==> src/rtl/msk_sbox_pkg.sv <==
// msk_sbox_pkg: shared constants, bundle sizing and FSM states for the sbox layer sequencer.
package msk_sbox_pkg;
    localparam int SB_LATENCY = 3;
    typedef enum logic [1:0] {ST_IDLE, ST_RUN, ST_FIN} sbseq_state_e;
    function automatic int bundle_width(input int d, input int nbits, input int pdsbox);
        return d * nbits / (1 << pdsbox);
    endfunction
endpackage

==> src/rtl/sbseq_ctrl.sv <==
// sbseq_ctrl: sequencing FSM and bundle counter producing step, issue and writeback controls.
module sbseq_ctrl
    import msk_sbox_pkg::*;
#(
    parameter int NB = 1,
    parameter int CW = 2
) (
    input  logic          clk,
    input  logic          rst_n,
    input  logic          start,
    input  logic          inverse,
    input  logic          rnd_ok,
    output logic          step,
    output logic          busy,
    output logic          done,
    output logic          sb_inverse,
    output logic          issue_en,
    output logic [CW-1:0] issue_idx,
    output logic          wb_en,
    output logic [CW-1:0] wb_idx
);
    localparam logic [CW-1:0] C_NB   = CW'(NB);
    localparam logic [CW-1:0] C_LAT  = CW'(SB_LATENCY);
    localparam logic [CW-1:0] C_LAST = CW'(NB + SB_LATENCY - 1);
    sbseq_state_e  r_state;
    logic [CW-1:0] r_c;
    logic          r_busy, r_done, r_inv;
    always_ff @(posedge clk or negedge rst_n) begin
        if (!rst_n) begin
            r_state <= ST_IDLE;
            r_c     <= '0;
            r_busy  <= 1'b0;
            r_done  <= 1'b0;
            r_inv   <= 1'b0;
        end else begin
            r_done <= 1'b0;
            case (r_state)
                ST_IDLE: if (start) begin
                    r_state <= ST_RUN;
                    r_busy  <= 1'b1;
                    r_inv   <= inverse;
                    r_c     <= '0;
                end
                ST_RUN: if (step) begin
                    r_c <= (r_c == C_LAST) ? '0 : r_c + 1'b1;
                    if (r_c == C_LAST) begin
                        r_state <= ST_FIN;
                        r_done  <= 1'b1;
                    end
                end
                ST_FIN: begin
                    r_state <= ST_IDLE;
                    r_busy  <= 1'b0;
                    r_c     <= '0;
                end
                default: r_state <= ST_IDLE;
            endcase
        end
    end
    assign step       = (r_state == ST_RUN) && rnd_ok;
    assign busy       = r_busy;
    assign done       = r_done;
    assign sb_inverse = r_inv;
    assign issue_en   = r_c < C_NB;
    assign issue_idx  = r_c;
    assign wb_en      = step && (r_c >= C_LAT);
    assign wb_idx     = r_c - C_LAT;
endmodule

==> src/rtl/msk_sbox_layer_sequencer.sv <==
// msk_sbox_layer_sequencer: feeds a d-share state through the 3-cycle masked sbox bank bundle by bundle and reassembles the result.
// Define SBSEQ_RND_STALL_EN to hold the sequence while rnd_valid is low.
module msk_sbox_layer_sequencer
    import msk_sbox_pkg::*;
#(
    parameter int d      = 2,
    parameter int PDSBOX = 0,
    parameter int Nbits  = 128,
    localparam int NB = 1 << PDSBOX,
    localparam int BW = bundle_width(d, Nbits, PDSBOX),
    localparam int CW = $clog2(NB + SB_LATENCY)
) (
    input  logic               clk,
    input  logic               rst_n,
    input  logic               start,
    input  logic               inverse,
    input  logic [d*Nbits-1:0] state_in,
    input  logic               rnd_valid,
    output logic               rnd_consume,
    output logic [BW-1:0]      sb_cols,
    output logic               sb_inverse,
    output logic               sb_enable,
    input  logic [BW-1:0]      sb_cols_post,
    output logic [d*Nbits-1:0] state_out,
    output logic               busy,
    output logic               done
);
    logic               w_rnd_ok, w_step, w_issue_en, w_wb_en;
    logic [CW-1:0]      w_issue_idx, w_wb_idx;
    logic [d*Nbits-1:0] r_state_out;
`ifdef SBSEQ_RND_STALL_EN
    assign w_rnd_ok = rnd_valid;
`else
    logic w_unused_rnd;
    assign w_unused_rnd = rnd_valid;
    assign w_rnd_ok     = 1'b1;
`endif
    sbseq_ctrl #(.NB(NB), .CW(CW)) u_ctrl (
        .clk        (clk),
        .rst_n      (rst_n),
        .start      (start),
        .inverse    (inverse),
        .rnd_ok     (w_rnd_ok),
        .step       (w_step),
        .busy       (busy),
        .done       (done),
        .sb_inverse (sb_inverse),
        .issue_en   (w_issue_en),
        .issue_idx  (w_issue_idx),
        .wb_en      (w_wb_en),
        .wb_idx     (w_wb_idx)
    );
    assign sb_enable   = w_step;
    assign rnd_consume = w_step;
    // Past the last bundle the bank is fed all-zero shares while it drains.
    assign sb_cols = w_issue_en ? state_in[int'(w_issue_idx)*BW +: BW] : '0;
    always_ff @(posedge clk or negedge rst_n) begin
        if (!rst_n) r_state_out <= '0;
        else if (w_wb_en) r_state_out[int'(w_wb_idx)*BW +: BW] <= sb_cols_post;
    end
    assign state_out = r_state_out;
endmodule

==> config.mk <==
export PLATFORM = ihp-sg13g2
export DESIGN_NAME = msk_sbox_layer_sequencer
export DESIGN_NICKNAME = d
export VERILOG_FILES = /design/src/rtl/msk_sbox_pkg.sv /design/src/rtl/sbseq_ctrl.sv /design/src/rtl/msk_sbox_layer_sequencer.sv
export SDC_FILE = /design/constraint.sdc
export NUM_CORES = 1
export LEC_CHECK = 0
export ABC_AREA = 1
export BUFFER_PORTS_ARGS = -buffer_cell sg13g2_buf_2
export CAP_MARGIN = 20
export CELL_PAD_IN_SITES_DETAIL_PLACEMENT = 1
export CELL_PAD_IN_SITES_GLOBAL_PLACEMENT = 2
export CORE_ASPECT_RATIO = 0.9
export CORE_MARGIN = 24
export CORE_UTILIZATION = 25
export DETAILED_ROUTE_END_ITERATION = 8
export GPL_ROUTABILITY_DRIVEN = 0
export PLACE_DENSITY_LB_ADDON = 0.1
export SLEW_MARGIN = 20
export SYNTH_ARGS = -nofsm -noshare
export SYNTH_HDL_FRONTEND = slang
export SYNTH_SLANG_ARGS = --single-unit
==> constraint.sdc <==
create_clock -name clk -period 1 [get_ports clk]
set_input_delay 0.2 -clock clk [delete_from_list [all_inputs] [get_ports clk]]
set_output_delay 0.2 -clock clk [all_outputs]
set_load 0.03 [all_outputs]
==> out/summary.txt, run 1 <==
Status = finished with violations
Failing checks = negative setup slack
Num rows = 76
Maximum vdd drop = 20.61 mV
Max Fclk = 0.7451 GHz
Net total in the final layout = 3152
Synth area leaders = dfrbpq_1 (54%), o21ai_1 (9.9%), nor2b_1 (9.8%)
Die width = 373.3 microns
Crit Reg-Reg Startpoint = u_ctrl.issue_idx[0]
H-tree levels = 3
Number of remaining DRC errors = 0
Post-route setup slack = -0.3421 ns
Core area = 93350 sq um
Vias per cell = 5.308
Unique masters post-synth = 16
WL/cell = 44.52 microns
Post-Synthesis Net Count = 1918
Yosys warning count = 1
Total CTS buffers = 42
Root Buffer = buf_16
Filler instances = 6370
Routed WL = 117.7 mm
Power per cell area = 1644 nW/um^2
CTS sink cnt = 263
Post-synthesis register bit count = 263
Area grow syn2layout = 71.61%
Bufs on Longest Clock Path = 3
Syn Inst Count = 1401
TritonCTS clock tree = built
Dpl hpwl = 102.8 mm
IO Port Bufs = 1032
Final setup violation count = 508
Final ANT Viol Nets = 0
Die footprint = 127200 sq um
Area of the multi-input gates = 7943 sq um
Commonest register cell after synthesis = dfrbpq_1
# Taps = 0
Final worst-path cycle share = 1.342
Syn Area/Cell = 16.99 sq um
Sequential cell area = 12880 sq um
CP endpoint = sb_cols[114]
Crit path time final = 1.342 ns
CP required = 0.80 ns
Max-fanout violation count = 0
Worst Skew = 0.004694 ns
Ports = 1034
First-pass GRT wire length = 148.7 mm
Final Hold Fails = 0
R2R setup slack = -0.19 ns
Initial core utilization = 0.2550
RSZ-0062 raised after global routing = yes
Worst setup startpoint = u_ctrl.issue_idx[1]
Max cap viols = 0
TNS Setup = -87.83 ns
Worst-path clk slew = 0.03 ns
Top-area cell type share of the netlist area = 0.5412
Hold Buf Count CTS = 0
Die Height = 340.8 microns
Via count = 14030
DR pass1 iterations = 5
Largest net degree at the start of global routing = 9
Max-slew violation count = 0
Initial antenna violation count = 2
Total power = 67.18 mW
Vias in the first global route = 14660
Slew of the pin with the lowest slew margin = 0.2308 ns
Share of cells above drive strength 1 = 0.6100
1st-iter DRT viols = 742
Relative slew slack = 0.9080
Worst skew pair latency = 0.27 ns
Pleak = 3488 nW
CP Capture Type = primary output
Min-Delay Path Class = input pin to register
Arr. time, crit path = 1.14 ns
Final core occ = 0.4377
Worst Path Max Fanout = 8
R2R depth = 11
Setup CP Type = register to primary output
Worst r2r dst = state_out[165]
Overflow after GRT = 0
CP startpoint kind = register
Post-synthesis cell type with the largest combined area = dfrbpq_1
GRT Resource Usage Total = 0.1130
Synth Cell Area = 23810 sq um
Seq/Total Area, Yosys = 0.5412
==> Yosys cell counts, types with 2 or more instances <==
cell,instances
buf_16,23
o21ai_1,259
buf_1,3
nand2_1,67
nor2_1,2
dfrbpq_1,263
buf_8,30
nor2b_1,256
nand2_2,202
inv_1,261
buf_2,24
buf_4,7
==> area by class of cell <==
| cell class | count | area share |
|---|---|---|
| Sequential cell | 263 | 0.3153 |
| Timing Repair Buffer | 1277 | 0.4004 |
| Clock buffer | 49 | 0.05440 |
| Multi-Input combinational cell | 789 | 0.1944 |
| Clock inverter | 1 | 0.0001332 |
| Antenna cell | 2 | 0.0002664 |
| Inverter | 262 | 0.03508 |
==> logic make-up after synthesis <==
logic type | count (synthesis) | share of synthesized area
AND/OR/NAND/NOR | 530 | 0.2122
buffers and inverters | 349 | 0.1480
flip-flops | 263 | 0.5412
AO/OA/AOI/OAI | 259 | 0.09869
==> per-layer routing <==
metal	wire, microns	part of all wire	track usage	vias up
Metal2	68560	0.58	0.2997	6840
Metal5	493	0.0042	0.002016	-
Metal4	3338	0.028	0.007636	28
Metal3	45280	0.38	0.1569	243
Metal1	-	-	-	6919
==> metrics by stage <==
stage               hold slack, ns  instances  worst slack, ns  area (sq um)
finish                     0.08773       2643          -0.3421         40860
global route               0.04065       2643          -0.4463         40860
CTS                        0.03802       2632          -0.3822         37290
detailed placement          0.2837       2576          -0.3991         34420
global placement            0.2791       2573          -0.1056         34390
floorplan                   0.2827       1401          0.03013         23810
==> flip-flops by register name (all words and copies together), names as in the netlist <==
name               cells
state_out            256
u_ctrl.r_state         2
u_ctrl.done            1
u_ctrl.sb_inverse      1
u_ctrl.issue_idx       2
u_ctrl.busy            1
==> layout by cell type (no fill, tap or decap) <==
cell type and n:
antennanp 2, dfrbpq_1 263, buf_16 91, nor2_1 2
buf_1 69, nand2_1 67, inv_1 261, buf_4 68
nor2_2 1, nand2b_2 1, o21ai_1 259, inv_2 1
buf_8 207, nor2b_2 148, inv_4 1, nand3_1 1
buf_2 891, nor2b_1 108, nand2_2 202
==> worst max-delay path: stages (launching register included) <==
cell,delay (ns)
dfrbpq_1,0.17
nand2b_2,0.13
buf_8,0.11
buf_16,0.08
buf_16,0.07
buf_8,0.07
nor2b_1,0.09
buf_2,0.15
==> repair_timing <==
item | in CTS | in global routing
gates resized for setup | 90 | 524
pin swaps | 1 | 1
hold endpoints to repair | 0 | 0
setup buffers | 7 | 10
setup endpoints to repair | 493 | 515
==> worst min-delay path by stage <==
| stage | depth (start not counted) | to | startpoint |
|---|---|---|---|
| 6_report | 3 | state_out[125] | sb_cols_post[125] |
| 4_1_cts | 3 | state_out[5] | sb_cols_post[5] |
| 5_1_grt | 3 | state_out[157] | sb_cols_post[157] |
| 2_1_floorplan | 2 | u_ctrl.issue_idx[1] | u_ctrl.issue_idx[1] |
| 3_3_place_gp | 2 | u_ctrl.sb_inverse | u_ctrl.sb_inverse |
| 3_5_place_dp | 2 | u_ctrl.sb_inverse | u_ctrl.sb_inverse |
==> power by group <==
| group | total [mW] | switching [mW] | internal, mW |
|---|---|---|---|
| sequential | 22.9 | 1.54 | 21.4 |
| clock | 10.6 | 3.45 | 7.12 |
| combinational | 33.7 | 18.9 | 14.7 |
| total | 67.2 | 23.9 | 43.2 |
(Power assumes the default switching activity.)
==> run 2, diff against run 1 <==
CORE_MARGIN = 20   (was 24)
==> out/summary.txt, run 2 (synthesized netlist as in run 1, its figures left out) <==
CP peak stage delay = 0.18 ns
Num rows = 76
Total CTS buffers = 42
Overflow after GRT = 0
Most common cell after layout, fill and taps aside = buf_2
Worst Path Max Fanout = 7
Crit path time final = 1.378 ns
Final worst-path cycle share = 1.378
Die footprint = 121600 sq um
Pleak = 3426 nW
CP startpoint kind = register
Die width = 365.3 microns
Arr. time, crit path = 1.18 ns
Worst-path clk slew = 0.03 ns
Max Fclk = 0.7257 GHz
Hold Path Origin = sb_cols_post[133]
IO Port Bufs = 1032
First-pass GRT wire length = 148.5 mm
Max-slew violation count = 0
Largest net degree at the start of global routing = 9
Share of cells above drive strength 1 = 0.6294
Slew of the pin with the lowest slew margin = 0.2331 ns
1st-iter DRT viols = 808
TritonCTS clock tree = built
Crit Reg-Reg Startpoint = u_ctrl.issue_idx[0]
Vias in the first global route = 14880
Min-Delay Path Class = input pin to register
Max cap viols = 0
Final ANT Viol Nets = 0
Gate power share = 0.522
Via count = 14210
Post-route setup slack = -0.3781 ns
Net total in the final layout = 3193
Initial antenna violation count = 1
Worst r2r dst = state_out[27]
Status = finished with violations
Number of antenna diodes = 0
Area after DPL = 34150 sq um
Die Height = 332.8 microns
CTS sink cnt = 263
Power per cell area = 1656 nW/um^2
WP buf/inv = 5
Vias per cell = 5.297
Max reg flops = 256
Fin area = 42430 sq um
Routed WL = 117.3 mm
Final core occ = 0.4545
CP Capture Type = primary output
Initial core utilization = 0.2550
CP required = 0.80 ns
H-tree levels = 3
Kind of cell adding the most delay to the critical path = buffers and inverters
Max-fanout violation count = 0
Worst Skew = 0.004235 ns
Relative slew slack = 0.9070
Highest-count cells in the layout ignoring fill and taps = buf_2 (870), buf_8 (280), inv_1 (261), dfrbpq_1 (261), o21ai_1 (259)
GRT Resource Usage Total = 0.1175
Dpl hpwl = 101.1 mm
Hold depth = 3
DR pass1 iterations = 4
Sequential power share = 0.328
Root Buffer = buf_16
Area grow syn2layout = 78.21%
Maximum vdd drop = 26.41 mV
Hold Buf Count CTS = 0
Setup CP Type = register to primary output
Crit-path cells = nand2b_2 > buf_8 > buf_16 > buf_16 > buf_16 > nor2b_1 > buf_2
Final Hold Fails = 0
WL/cell = 43.73 microns
Number of remaining DRC errors = 0
Clock power share = 0.150
Psw = 24.53 mW
Switching Fraction = 0.3491
Top cell by count, worst path = buf_16
R2R setup slack = -0.17 ns
Final setup violation count = 486
P_int = 45.72 mW
Hold Path End = state_out[133]
# Taps = 0
Crit-path slowest cell = dfrbpq_2
Failing checks = negative setup slack
Core area = 93350 sq um
Ports = 1034
RSZ-0062 raised after global routing = yes
Bufs on Longest Clock Path = 3
R2R depth = 10
Worst skew pair latency = 0.27 ns
-- run 2: cell count changes in the layout (fill, tap and decap cells not counted) --
cell and change:
buf_1 +28, buf_16 +6, buf_2 -21, nor2b_1 -62, dfrbpq_1 -2, buf_4 -45
nor2b_2 +62, antennanp -2, dfrbpq_2 +2, buf_8 +73
-- run 2: worst max path at each step --
stage / start / end / slack (ns) / depth (start not counted)
4_1_cts: u_ctrl.issue_idx[0] / sb_cols[2] / -0.43 / 9
6_report: u_ctrl.issue_idx[1] / sb_cols[39] / -0.38 / 7
3_3_place_gp: u_ctrl.issue_idx[0] / sb_cols[97] / -0.18 / 6
5_1_grt: u_ctrl.issue_idx[1] / sb_cols[3] / -0.50 / 8
3_5_place_dp: u_ctrl.issue_idx[0] / sb_cols[206] / -0.48 / 9
2_1_floorplan: u_ctrl.issue_idx[0] / sb_cols[225] / 0.03 / 6
-- run 2: repair_timing --
item                                    CTS  global route
gates resized for setup                 432           397
endpoints found under the setup margin  485           515
pin swaps                                 1             1
setup buffers                            12            25
-- run 2: worst register-to-register path: cells and delay by family, from the launching register on --
kind            cells  stage delay [ns]
buf+inv             6             0.61
flops               1             0.18
simple gates        3             0.21
compound gates      1             0.04
-- run 2: final cells by class --
class | instances | area [sq um]
Inverter | 262 | 1433
Sequential cell | 263 | 12890
Timing Repair Buffer | 1318 | 17710
Clock inverter | 1 | 5.443
Fill cell | 6306 | 50920
Multi-Input combinational cell | 789 | 8168
Clock buffer | 49 | 2223
-- run 2: power by group through the flow --
stage | clock network [mW] | logic [mW] | registers [mW]
floorplan | 0 | 10.7 | 27.5
global placement | 0 | 26.6 | 23.0
detailed placement | 0 | 26.8 | 23.1
CTS | 10.7 | 31.7 | 23.1
global route | 11.1 | 38.4 | 23.4
finish | 10.6 | 36.7 | 23.0
-- run 2: stage by stage --
step                      setup TNS, ns  hold slack [ns]  instances  setup slack (ns)  power [mW]
after CTS                       -117.55          0.03663       2661           -0.4336       65.51
after floorplan                       0           0.2827       1401           0.03013       38.19
after global placement           -18.48           0.2794       2593           -0.1842       49.62
after detailed placement         -55.74           0.2827       2599           -0.4810       49.92
final                            -89.10          0.08972       2682           -0.3781       70.25
after global routing            -147.08          0.03307       2682           -0.4964       72.99
-- run 2: per-layer routing --
layer   vias up  routed length (microns)  global-route usage  share of wire
Metal4       22                     4085            0.007927          0.035
Metal1     6985                        -                   -              -
Metal3      283                    44620              0.1619           0.38
Metal5        -                      590            0.002052         0.0050
Metal2     6917                    67980              0.3136           0.58
